File: config.mk
export PLATFORM = ihp-sg13g2
export DESIGN_NAME = mem_access_stage
export DESIGN_NICKNAME = d
export VERILOG_FILES = /design/src/rtl/mem_access_stage.sv
export SDC_FILE = /design/constraint.sdc
export NUM_CORES = 1
export LEC_CHECK = 0
export BUFFER_PORTS_ARGS = -buffer_cell sg13g2_buf_2
export CAP_MARGIN = 40
export CELL_PAD_IN_SITES_DETAIL_PLACEMENT = 1
export CELL_PAD_IN_SITES_GLOBAL_PLACEMENT = 2
export CORE_UTILIZATION = 35
export CTS_BUF_LIST = sg13g2_buf_4
export DETAILED_ROUTE_END_ITERATION = 8
export GPL_ROUTABILITY_DRIVEN = 0
export PLACE_DENSITY_LB_ADDON = 0.1
export SYNTH_ARGS = -nofsm -noshare
export SYNTH_HDL_FRONTEND = slang
export SYNTH_SLANG_ARGS = --single-unit
File: constraint.sdc
create_clock -name CLK -period 1.56 [get_ports CLK]
set_input_delay 0.234 -clock CLK [delete_from_list [all_inputs] [get_ports CLK]]
set_output_delay 0.234 -clock CLK [all_outputs]
set_load 0.02 [all_outputs]
File: src/rtl/mem_access_stage.sv
// Memory-access stage: turns the execute result into a data-memory req/ack
// transaction (loads/stores) or a direct writeback (everything else), and
// presents one registered writeback pulse per instruction.
// Optional build macro: MISALIGN_TRAP_EN (trap misaligned H/W accesses).
module mem_access_stage #(
  parameter int unsigned MEM_TIMEOUT = 255
) (
  input  logic        CLK,
  input  logic        RST,
  input  logic        in_valid,
  output logic        in_ready,
  input  logic        is_load,
  input  logic        is_store,
  input  logic [2:0]  funct3,
  input  logic [31:0] alu_result,
  input  logic [31:0] store_data,
  input  logic [4:0]  rd_in,
  input  logic        reg_write_in,
  output logic        mem_req,
  output logic        mem_we,
  output logic [31:0] mem_addr,
  output logic [31:0] mem_wdata,
  output logic [3:0]  mem_wstrb,
  input  logic        mem_ack,
  input  logic [31:0] mem_rdata,
  output logic        wb_valid,
  output logic [31:0] wb_data,
  output logic [4:0]  wb_rd,
  output logic        wb_reg_write,
  output logic        wb_err
);

  localparam int unsigned XLEN  = 32;
  localparam int unsigned CNT_W = 16;

  typedef enum logic [0:0] {ST_IDLE = 1'b0, ST_WAIT = 1'b1} state_t;

  state_t           state_q, state_d;
  logic [CNT_W-1:0] tmo_cnt_q, tmo_cnt_d;

  logic             accept, mem_op, illegal, misalign, fault, issue, timeout_hit;
  logic [1:0]       a;
  logic [3:0]       wstrb_c;
  logic [XLEN-1:0]  wdata_c;
  logic [XLEN-1:0]  load_val;
  logic [7:0]       byte_sel;
  logic [15:0]      half_sel;

  // Context of the outstanding access, captured at issue
  logic             pend_load, pend_load_d;
  logic [2:0]       pend_f3, pend_f3_d;
  logic [1:0]       pend_a, pend_a_d;
  logic [4:0]       pend_rd, pend_rd_d;
  logic             pend_rw, pend_rw_d;

  // Next values of the registered outputs
  logic             mem_req_d, mem_we_d;
  logic [XLEN-1:0]  mem_addr_d, mem_wdata_d;
  logic [3:0]       mem_wstrb_d;
  logic             wb_valid_d, wb_reg_write_d, wb_err_d;
  logic [XLEN-1:0]  wb_data_d;
  logic [4:0]       wb_rd_d;

  assign in_ready    = (state_q == ST_IDLE);
  assign accept      = in_valid & in_ready;
  assign mem_op      = is_load | is_store;
  assign a           = alu_result[1:0];
  assign fault       = illegal | misalign;
  assign issue       = accept & mem_op & ~fault;
  assign timeout_hit = (tmo_cnt_q == CNT_W'(MEM_TIMEOUT - 1));

  // Access legality: a load wins when both load and store are flagged
  always_comb begin
    illegal = 1'b0;
    if (is_load) begin
      case (funct3)
        3'b000, 3'b001, 3'b010, 3'b100, 3'b101: illegal = 1'b0;
        default:                                illegal = 1'b1;
      endcase
    end else if (is_store) begin
      case (funct3)
        3'b000, 3'b001, 3'b010: illegal = 1'b0;
        default:                illegal = 1'b1;
      endcase
    end
  end

  // Misaligned halfword/word accesses either trap or are silently aligned
  always_comb begin
`ifdef MISALIGN_TRAP_EN
    misalign = mem_op & (((funct3[1:0] == 2'b01) & a[0]) |
                         ((funct3[1:0] == 2'b10) & (a != 2'b00)));
`else
    misalign = 1'b0;
`endif
  end

  // Store lane strobes and lane-replicated write data
  always_comb begin
    wstrb_c = 4'b0000;
    wdata_c = '0;
    if (!is_load) begin
      case (funct3[1:0])
        2'b00: begin
          wstrb_c = 4'b0001 << a;
          wdata_c = {4{store_data[7:0]}};
        end
        2'b01: begin
          wstrb_c = 4'b0011 << {a[1], 1'b0};
          wdata_c = {2{store_data[15:0]}};
        end
        2'b10: begin
          wstrb_c = 4'b1111;
          wdata_c = store_data;
        end
        default: begin
          wstrb_c = 4'b0000;
          wdata_c = '0;
        end
      endcase
    end
  end

  // Load lane extraction with sign/zero extension
  always_comb begin
    case (pend_a)
      2'b00:   byte_sel = mem_rdata[7:0];
      2'b01:   byte_sel = mem_rdata[15:8];
      2'b10:   byte_sel = mem_rdata[23:16];
      default: byte_sel = mem_rdata[31:24];
    endcase
    half_sel = pend_a[1] ? mem_rdata[31:16] : mem_rdata[15:0];
    case (pend_f3)
      3'b000:  load_val = {{24{byte_sel[7]}}, byte_sel};
      3'b001:  load_val = {{16{half_sel[15]}}, half_sel};
      3'b100:  load_val = {24'd0, byte_sel};
      3'b101:  load_val = {16'd0, half_sel};
      default: load_val = mem_rdata;
    endcase
  end

  // State register and wait-cycle counter
  always_ff @(posedge CLK) begin
    if (RST) begin
      state_q   <= ST_IDLE;
      tmo_cnt_q <= '0;
    end else begin
      state_q   <= state_d;
      tmo_cnt_q <= tmo_cnt_d;
    end
  end

  // Next state: leave WAIT on ack or when the wait budget runs out
  always_comb begin
    state_d   = state_q;
    tmo_cnt_d = '0;
    case (state_q)
      ST_IDLE: begin
        if (issue) state_d = ST_WAIT;
      end
      ST_WAIT: begin
        if (mem_ack || timeout_hit) state_d = ST_IDLE;
        else                        tmo_cnt_d = tmo_cnt_q + CNT_W'(1);
      end
      default: state_d = ST_IDLE;
    endcase
  end

  // Output decode: next values of bus, writeback and pending-context registers
  always_comb begin
    mem_req_d      = mem_req;
    mem_we_d       = mem_we;
    mem_addr_d     = mem_addr;
    mem_wdata_d    = mem_wdata;
    mem_wstrb_d    = mem_wstrb;
    wb_valid_d     = 1'b0;
    wb_data_d      = wb_data;
    wb_rd_d        = wb_rd;
    wb_reg_write_d = wb_reg_write;
    wb_err_d       = wb_err;
    pend_load_d    = pend_load;
    pend_f3_d      = pend_f3;
    pend_a_d       = pend_a;
    pend_rd_d      = pend_rd;
    pend_rw_d      = pend_rw;
    case (state_q)
      ST_IDLE: begin
        if (accept && !mem_op) begin
          wb_valid_d     = 1'b1;
          wb_data_d      = alu_result;
          wb_rd_d        = rd_in;
          wb_reg_write_d = reg_write_in;
          wb_err_d       = 1'b0;
        end else if (accept && fault) begin
          wb_valid_d     = 1'b1;
          wb_data_d      = '0;
          wb_rd_d        = rd_in;
          wb_reg_write_d = 1'b0;
          wb_err_d       = 1'b1;
        end else if (issue) begin
          mem_req_d   = 1'b1;
          mem_we_d    = ~is_load;
          mem_addr_d  = {alu_result[31:2], 2'b00};
          mem_wdata_d = wdata_c;
          mem_wstrb_d = wstrb_c;
          pend_load_d = is_load;
          pend_f3_d   = funct3;
          pend_a_d    = a;
          pend_rd_d   = rd_in;
          pend_rw_d   = reg_write_in;
        end
      end
      ST_WAIT: begin
        if (mem_ack) begin
          mem_req_d      = 1'b0;
          wb_valid_d     = 1'b1;
          wb_rd_d        = pend_rd;
          wb_err_d       = 1'b0;
          wb_data_d      = pend_load ? load_val : '0;
          wb_reg_write_d = pend_load & pend_rw;
        end else if (timeout_hit) begin
          mem_req_d      = 1'b0;
          wb_valid_d     = 1'b1;
          wb_rd_d        = pend_rd;
          wb_err_d       = 1'b1;
          wb_data_d      = '0;
          wb_reg_write_d = 1'b0;
        end
      end
      default: mem_req_d = 1'b0;
    endcase
  end

  // Output and pending-context registers
  always_ff @(posedge CLK) begin
    if (RST) begin
      mem_req      <= 1'b0;
      mem_we       <= 1'b0;
      mem_addr     <= '0;
      mem_wdata    <= '0;
      mem_wstrb    <= '0;
      wb_valid     <= 1'b0;
      wb_data      <= '0;
      wb_rd        <= '0;
      wb_reg_write <= 1'b0;
      wb_err       <= 1'b0;
      pend_load    <= 1'b0;
      pend_f3      <= '0;
      pend_a       <= '0;
      pend_rd      <= '0;
      pend_rw      <= 1'b0;
    end else begin
      mem_req      <= mem_req_d;
      mem_we       <= mem_we_d;
      mem_addr     <= mem_addr_d;
      mem_wdata    <= mem_wdata_d;
      mem_wstrb    <= mem_wstrb_d;
      wb_valid     <= wb_valid_d;
      wb_data      <= wb_data_d;
      wb_rd        <= wb_rd_d;
      wb_reg_write <= wb_reg_write_d;
      wb_err       <= wb_err_d;
      pend_load    <= pend_load_d;
      pend_f3      <= pend_f3_d;
      pend_a       <= pend_a_d;
      pend_rd      <= pend_rd_d;
      pend_rw      <= pend_rw_d;
    end
  end

endmodule

==> impl_metrics.tcl, run 1 <==
set metrics [dict create \
    finalHoldViolations 0 \
    worstPathRequired_ps 1810 \
    row_count 52 \
    r2r_slack_ps 160 \
    postCtsSetupBuffers 0 \
    syn_area_um2 13900 \
    drtIter0Drc 262 \
    final_common_cell "buf_2" \
    detail_route.wl_per_cell_um 29.7 \
    ir_drop_mv 6.71 \
    cap_violations 0 \
    yosysWarnings 1 \
    die_y_um 234 \
    rsz0062_at_grt "no" \
    cts_tree "built" \
    hold_slack_ps 34.1 \
    port_buffers 219 \
    hold_class "in -> reg" \
    num_vias 7224 \
    fp.coreArea_um2 39100 \
    grt_overflow 0 \
    finalCriticalPeriod_ps 1400 \
    cp-end-kind "flop" \
    htreeDepth 5 \
    ys_ff_latch 137 \
    max_freq_mhz 713 \
    syn_avg_cell_area_um2 16.2 \
    period_share 0.899 \
    via_per_inst 5.45 \
    total_power_mw 8.06 \
    die_x_um 234 \
    powerDensity_nw_per_um2 449 \
    die_area_um2 54800 \
    syn-instance-count 858 \
    synth-main-ff-cell "dfrbpq_1" \
    arrival_ps 1660 \
    drt_first_pass_iters 4 \
    fillCellCount 2799 \
    slew_headroom 0.813 \
    worst_pin_slew_ps 470 \
    clock_sinks 137 \
    cts-buffers-inserted 49 \
    cts-root-buf "buf_4" \
    p_leak_nw 1280 \
    taps 0 \
    finalSetupViolations 0 \
    final_cell_mix "buf_2 (238), nand2_1 (145), dfrbpq_1 (137), tiehi (137), a21oi_1 (99)" \
    clk_path_buf_depth 3 \
    final_util 0.460 \
    start_util 0.355 \
    violations "fanout limit" \
    path_class "reg -> reg" \
    finalMaxSlewViolations 0 \
    worstSetupStartpointType "flop" \
    grt_max_degree 17 \
    grt_pass1_wl_um 58300 \
    grt.busiest_layer "Metal2" \
    finClkSkew_ps 12.2 \
    layout.nets 1430 \
    final_layout_size_suffix_gt1_frac 0.231 \
    use_metal4 0.000715 \
    syn_to_final_growth_pct 29.6 \
    ios 222 \
    status "finished with violations" \
    post-dp-hpwl_um 32200 \
    drt_wl_total_um 39300 \
    grt_antenna_before_repair 0 \
    metal3_usage 0.156 \
    path_max_fanout 8 \
    ys_seq_area_frac 0.484 \
    clock_latency_ps 390 \
    metal2_usage 0.225 \
    grt_pass1_vias 8000 \
    ant_nets 0 \
    drv_fanout 1 \
    grt_usage 0.0939 \
    clkTransAtPathRegs_ps 40 \
    drc 0 \
    antenna_cells 0 \
    yosysUniqueCellTypes 37 \
]
metrics by stage:
step	instances	instance area [µm²]	setup TNS, ps	worst slack (ps)
2_1_floorplan	995	14900	0	318
3_3_place_gp	1254	17000	0	91.6
3_5_place_dp	1255	17000	-671	-75.7
4_1_cts	1314	17800	0	101
5_1_grt	1326	18000	0	13.0
6_report	1326	18000	0	157
state kept, by name, summed over array words and instances (netlist names), 2 cells and up:
register / flops
wb_rd: 5
pend_f3: 3
mem_wdata: 32
pend_rd: 5
mem_wstrb: 4
wb_data: 32
pend_a: 2
tmo_cnt_q: 16
mem_addr: 30
per-layer routing:
metal   routed length, µm  vias up
Metal1                  -     3854
Metal2              20800     3321
Metal3              18100       49
Metal4                348        0
Metal5                  0        -
critical path: stages, from the launching register on:
cell and delay, ps:
dfrbpq_1 230, buf_1 140, nor2b_1 140, nand2_2 160
buf_4 130, buf_1 150, buf_1 110, or3_1 140
a21oi_1 80
logic make-up after synthesis:
logic type / synth area share
AND/OR/NAND/NOR: 0.230
AO/OA/AOI/OAI: 0.145
flip-flops: 0.484
buffers and inverters: 0.0660
multiplexers: 0.0590
XOR/XNOR: 0.0157
other: 0.00105
power by group:
| group | internal (mW) | total [mW] | switching [mW] |
|---|---|---|---|
| logic | 0.391 | 0.942 | 0.551 |
| registers | 4.91 | 4.96 | 0.0478 |
| clock network | 1.16 | 2.16 | 0.996 |
layout make-up:
| cell class | instances | area [µm²] | share of cell area |
|---|---|---|---|
| Timing Repair Buffer | 352 | 3200 | 0.178 |
| Sequential cell | 137 | 6710 | 0.374 |
| Tie cell | 139 | 1010 | 0.0561 |
| Clock inverter | 9 | 49.0 | 0.00273 |
| Multi-Input combinational cell | 632 | 6240 | 0.347 |
| Inverter | 8 | 45.4 | 0.00252 |
| Clock buffer | 49 | 711 | 0.0396 |
cells in the mapped netlist, types with 2 or more instances:
master / count / share of area
a21o_1: 8 / 0.0073
a21oi_1: 99 / 0.065
a221oi_1: 18 / 0.019
a22oi_1: 23 / 0.018
and2_1: 55 / 0.036
and4_1: 2 / 0.0021
buf_1: 37 / 0.019
buf_16: 2 / 0.0065
buf_2: 23 / 0.015
buf_4: 11 / 0.012
buf_8: 6 / 0.010
dfrbpq_1: 137 / 0.48
inv_1: 7 / 0.0027
mux2_1: 43 / 0.056
nand2_1: 145 / 0.076
nand2_2: 2 / 0.0016
nand2b_1: 11 / 0.0072
nand3_1: 21 / 0.014
nand3b_1: 9 / 0.0082
nand4_1: 4 / 0.0031
nor2_1: 38 / 0.020
nor2b_1: 35 / 0.023
nor3_1: 20 / 0.013
nor3_2: 2 / 0.0024
nor4_1: 11 / 0.0086
o21ai_1: 53 / 0.035
or2_1: 2 / 0.0013
or3_1: 12 / 0.011
xnor2_1: 7 / 0.0073
xor2_1: 8 / 0.0084
worst paths after layout:
check	startpoint	to	cells past startpoint
setup / recovery	state_q	mem_wstrb[3]	8
hold / removal	alu_result[19]	mem_addr[19]	3
setup reg to reg	state_q	mem_wstrb[3]	8
hold reg to reg	wb_data[13]	wb_data[13]	2
timing repair:
item	in CTS	in global routing
resized for setup	0	3
hold buffers	1	12
setup endpoints to repair	0	12
endpoints found under the hold margin	1	12
(Power assumes the default switching activity.)
==> inputs of run 2 (changes only) <==
ABC_AREA = 1   (was default)
CORE_UTILIZATION = 34   (was 35)
==> impl_metrics.tcl, run 2 <==
set metrics [dict create \
    path_class "reg -> reg" \
    synth_top_area_cell "dfrbpq_1" \
    syn_area_um2 12900 \
    yosysWarnings 1 \
    slowest_stage "dfrbpq_1" \
    arrival_ps 1660 \
    ir_drop_mv 6.58 \
    synth_most_common_cell "a21oi_1" \
    die_x_um 230 \
    start_util 0.344 \
    rsz0062_at_grt "no" \
    grt_pass1_wl_um 53100 \
    cp-end-kind "flop" \
    final_util 0.446 \
    finalMaxSlewViolations 0 \
    cts-buffers-inserted 49 \
    antenna_cells 0 \
    cts-root-buf "buf_4" \
    finalSetupViolations 0 \
    crit_chain "nand2_2 > nor3_2 > nand4_1 > nand2_2 > nand2_1 > buf_4 > buf_1 > nand2b_1 > nand2_1 > a21oi_1" \
    cts_tree "built" \
    finalCriticalPeriod_ps 1390 \
    status "finished with violations" \
    p_leak_nw 1250 \
    fp.coreArea_um2 37500 \
    finClkSkew_ps 19.1 \
    syn_avg_cell_area_um2 15.1 \
    taps 0 \
    grt_overflow 0 \
    cap_violations 0 \
    clock_latency_ps 400 \
    grt_usage 0.0898 \
    total_power_mw 8.15 \
    die_area_um2 52700 \
    drc 0 \
    syn-instance-count 855 \
    clock_sinks 137 \
    reg2regPathDepth 10 \
    post_dp_cell_area_um2 15900 \
    row_count 51 \
    ys_ff_latch 137 \
    ys_seq_area_frac 0.521 \
    path_max_fanout 8 \
    finalHoldViolations 0 \
    critPathBufInv 2 \
    yosys-top-cells-count "a21oi_1 (138), dfrbpq_1 (137), nand2_1 (123), inv_1 (98), o21ai_1 (80)" \
    slowest_delay_ps 210 \
    final_layout_size_suffix_gt1_frac 0.234 \
    powerDensity_nw_per_um2 488 \
    drt_wl_total_um 35800 \
    ios 222 \
    detail_route.wl_per_cell_um 27.6 \
    final_cell_mix "buf_2 (231), a21oi_1 (138), dfrbpq_1 (137), tiehi (137), nand2_1 (123)" \
    layoutNonFillerInstCount 1298 \
    drv_fanout 1 \
    dpl.cell_count 1237 \
    dpl_worst_slack_ps 87.9 \
    largestRegisters "mem_wdata (32), wb_data (32), mem_addr (30)" \
    worstSetupStartpointType "flop" \
    hold_depth 3 \
    slew_headroom 0.840 \
    num_vias 6763 \
    clkTransAtPathRegs_ps 40 \
    fillCellCount 2763 \
    hp-start "funct3[2]" \
    grt_max_degree 17 \
    setup_ws_ps 165 \
    rr_endpoint "wb_data[20]" \
    via_per_inst 5.21 \
    synthTopCellsByArea "dfrbpq_1 (52%), a21oi_1 (9.7%), nand2_1 (6.9%)" \
    yosysUniqueCellTypes 28 \
    worstHoldEndpoint "pend_f3[2]" \
    syn_to_final_growth_pct 29.6 \
    violations "fanout limit" \
    r2r_slack_ps 170 \
    critPathTopFamily "simple AND/OR/NAND/NOR gates" \
    final_common_cell "buf_2" \
    max_freq_mhz 717 \
    synth-main-ff-cell "dfrbpq_1" \
    ant_nets 0 \
    drtIter0Drc 308 \
    r2r-start "tmo_cnt_q[4]" \
    fin_area_um2 16700 \
    worst_pin_slew_ps 401 \
    layout.nets 1402 \
    worstPathRequired_ps 1820 \
    period_share 0.894 \
    htreeDepth 5 \
    hold_slack_ps 36.1 \
    fin_tns_setup_ps 0 \
    grt_pass1_vias 7465 \
    synth_top_area_frac 0.521 \
    port_buffers 219 \
    postCtsSetupBuffers 0 \
    die_y_um 230 \
    clk_path_buf_depth 3 \
    drt_first_pass_iters 4 \
    grt_antenna_before_repair 0 \
    hold_class "in -> reg" \
    post-dp-hpwl_um 29600 \
]
-- run 2: power breakdown --
part	switching, mW	internal [mW]
sequential	0.0600	4.97
combinational	0.611	0.361
clock	0.982	1.16
total	1.65	6.49
-- run 2: how the worst max path moves through the flow --
stage                      start             to  slack [ps]  cells after the start
floorplan              pend_a[1]    wb_data[12]         470                      9
global placement       funct3[1]  mem_wdata[11]         140                     10
detailed placement     funct3[1]  mem_wdata[25]          90                     10
CTS                 tmo_cnt_q[4]    wb_data[20]         110                     10
global route        tmo_cnt_q[8]    wb_data[20]           3                      9
finish              tmo_cnt_q[4]    wb_data[20]         170                     10
-- run 2: cell families (layout without fill, tap and decap cells) --
group	Yosys count	after routing	share of synthesized area
other	2	139	0.00113
AO/OA/AOI/OAI	272	272	0.199
flip-flops	137	137	0.521
multiplexers	6	6	0.00845
AND/OR/NAND/NOR	276	276	0.175
buffers and inverters	162	468	0.0952
-- run 2: worst min-delay path, cell delays in order --
cell	delay (ps)
buf_2	60
inv_1	50
a21oi_1	60
-- run 2: area by class of cell --
class                           count  area [µm²]  area share
Clock inverter                      9        49.0     0.00293
Inverter                          100         548      0.0328
Multi-Input combinational cell    554        4930       0.295
Tie cell                          139        1010      0.0604
Timing Repair Buffer              310        2740       0.164
Clock buffer                       49         711      0.0426
Sequential cell                   137        6710       0.402
-- run 2: what timing repair did --
item / 4_1_cts / 5_1_grt
hold buffers: 1 / 2
gates resized for setup: 0 / 0
hold endpoints to repair: 1 / 2
-- run 2: metal layers --
metal | wire (µm) | track usage | vias to the layer above
Metal2 | 19800 | 0.224 | 3011
Metal4 | 437 | 0 | 0
Metal5 | 0 | 0 | -
Metal3 | 15600 | 0.143 | 53
Metal1 | - | - | 3699
==> inputs of run 3 (changes only) <==
PLACE_DENSITY = 0.95   (was default)
PLACE_DENSITY_LB_ADDON = default   (was 0.1)
==> impl_metrics.tcl, run 3 (synthesis gave the netlist of run 2 again) <==
set metrics [dict create \
    via_per_inst 5.30 \
    setup_ws_ps 141 \
    cts_tree "built" \
    layout.nets 1409 \
    row_count 51 \
    worstSetupStartpointType "flop" \
    drt_wl_total_um 35400 \
    path_class "reg -> reg" \
    cap_violations 0 \
    rsz0062_at_grt "no" \
    finalMaxSlewViolations 0 \
    slowest_stage "dfrbpq_1" \
    drt_first_pass_iters 4 \
    cts-root-buf "buf_4" \
    powerDensity_nw_per_um2 487 \
    antenna_cells 0 \
    rr_endpoint "wb_data[15]" \
    die_area_um2 52700 \
    clk_path_buf_depth 3 \
    drv_fanout 1 \
    taps 0 \
    final_common_cell "buf_2" \
    period_share 0.910 \
    p_leak_nw 1230 \
    port_buffers 219 \
    grt_antenna_before_repair 0 \
    slew_headroom 0.874 \
    crit_chain "buf_8 > nand2_1 > inv_1 > nor2_1 > a21oi_1 > o21ai_1 > nand2b_1 > buf_1 > nand2_1 > a21oi_1 > a21oi_1" \
    path_max_fanout 8 \
    cp-startpoint "pend_a[1]" \
    cp-end-kind "flop" \
    crit_path_frequent_cell "a21oi_1" \
    finalHoldViolations 0 \
    arrival_ps 1680 \
    violations "fanout limit" \
    r2r-start "pend_a[1]" \
    worst_pin_slew_ps 316 \
    drtIter0Drc 349 \
    max_freq_mhz 705 \
    die_y_um 230 \
    largestRegisters "mem_wdata (32), wb_data (32), mem_addr (30)" \
    ant_nets 0 \
    crit_path_end "wb_data[15]" \
    start_util 0.344 \
    postCtsSetupBuffers 0 \
    num_vias 6918 \
    detail_route.wl_per_cell_um 27.1 \
    grt_overflow 0 \
    worstPathRequired_ps 1820 \
    cts-hold-fix-buffers 0 \
    grt_pass1_vias 7333 \
    dpl_worst_slack_ps 84.2 \
    finClkSkew_ps 14.4 \
    status "finished with violations" \
    grt_pass1_wl_um 52600 \
    finalSetupViolations 0 \
    reg2regPathDepth 11 \
    drc 0 \
    hold_class "in -> reg" \
    clkTransAtPathRegs_ps 40 \
    slowest_delay_ps 230 \
    die_x_um 230 \
    htreeDepth 5 \
    ios 222 \
    finalCriticalPeriod_ps 1420 \
    grt_usage 0.0879 \
    final_cell_mix "buf_2 (228), a21oi_1 (138), dfrbpq_1 (137), tiehi (137), nand2_1 (123)" \
    cts-buffers-inserted 49 \
    final_layout_size_suffix_gt1_frac 0.231 \
    clock_latency_ps 390 \
    fin_area_um2 16800 \
    ir_drop_mv 7.57 \
    final_util 0.448 \
    fin_tns_setup_ps 0 \
    post-dp-hpwl_um 29300 \
    post_dp_cell_area_um2 16000 \
    grt_max_degree 17 \
    fp.coreArea_um2 37500 \
    r2r_slack_ps 140 \
    cts_resized 0 \
    syn_to_final_growth_pct 30.2 \
    clock_sinks 137 \
]
[run 3: worst max-delay path: cells and delay by family (launching register included)]
family,cells,cell delay [ps]
compound gates,4,330
simple gates,4,400
buf+inv,3,320
flops,1,230
[run 3: how the worst min path moves through the flow]
| stage | slack [ps] | endpoint | cells past startpoint | start |
|---|---|---|---|---|
| 6_report | 50 | mem_addr[11] | 3 | alu_result[11] |
| 5_1_grt | 3 | mem_addr[9] | 3 | alu_result[9] |
| 4_1_cts | 6 | mem_addr[3] | 3 | alu_result[3] |
| 3_5_place_dp | 280 | mem_addr[20] | 2 | mem_addr[20] |
| 3_3_place_gp | 270 | mem_addr[23] | 2 | mem_addr[23] |
| 2_1_floorplan | 270 | pend_rw | 2 | pend_rw |
[run 3: area by class of cell]
type / instances / area [µm²]
inverter: 100 / 548
tie: 139 / 1010
multi-input combinational: 554 / 4930
clock buffer: 49 / 711
sequential: 137 / 6710
clock inverter: 9 / 49.0
timing repair buffer: 317 / 2810
fill: 2819 / 20700
[run 3: power breakdown]
part           internal, mW  switching [mW]
Clock                  1.16           0.987
Sequential             4.97          0.0581
Combinational         0.367           0.621
Total                  6.50            1.67
[run 3: routing by layer]
layer / vias to the layer above / GRT usage / wire (µm)
Metal1: 3710 / - / -
Metal4: 0 / 0.00141 / 847
Metal2: 3112 / 0.223 / 19300
Metal3: 96 / 0.136 / 15300
Metal5: - / 0 / 0
[run 3: through the flow]
step / instances / power [mW] / hold slack [ps]
final: 1305 / 8.17 / 48.9
after CTS: 1303 / 8.20 / 6.46
after detailed placement: 1245 / 6.07 / 278
after floorplan: 992 / 5.66 / 267
after global placement: 1245 / 6.04 / 275
after global routing: 1305 / 8.52 / 3.36
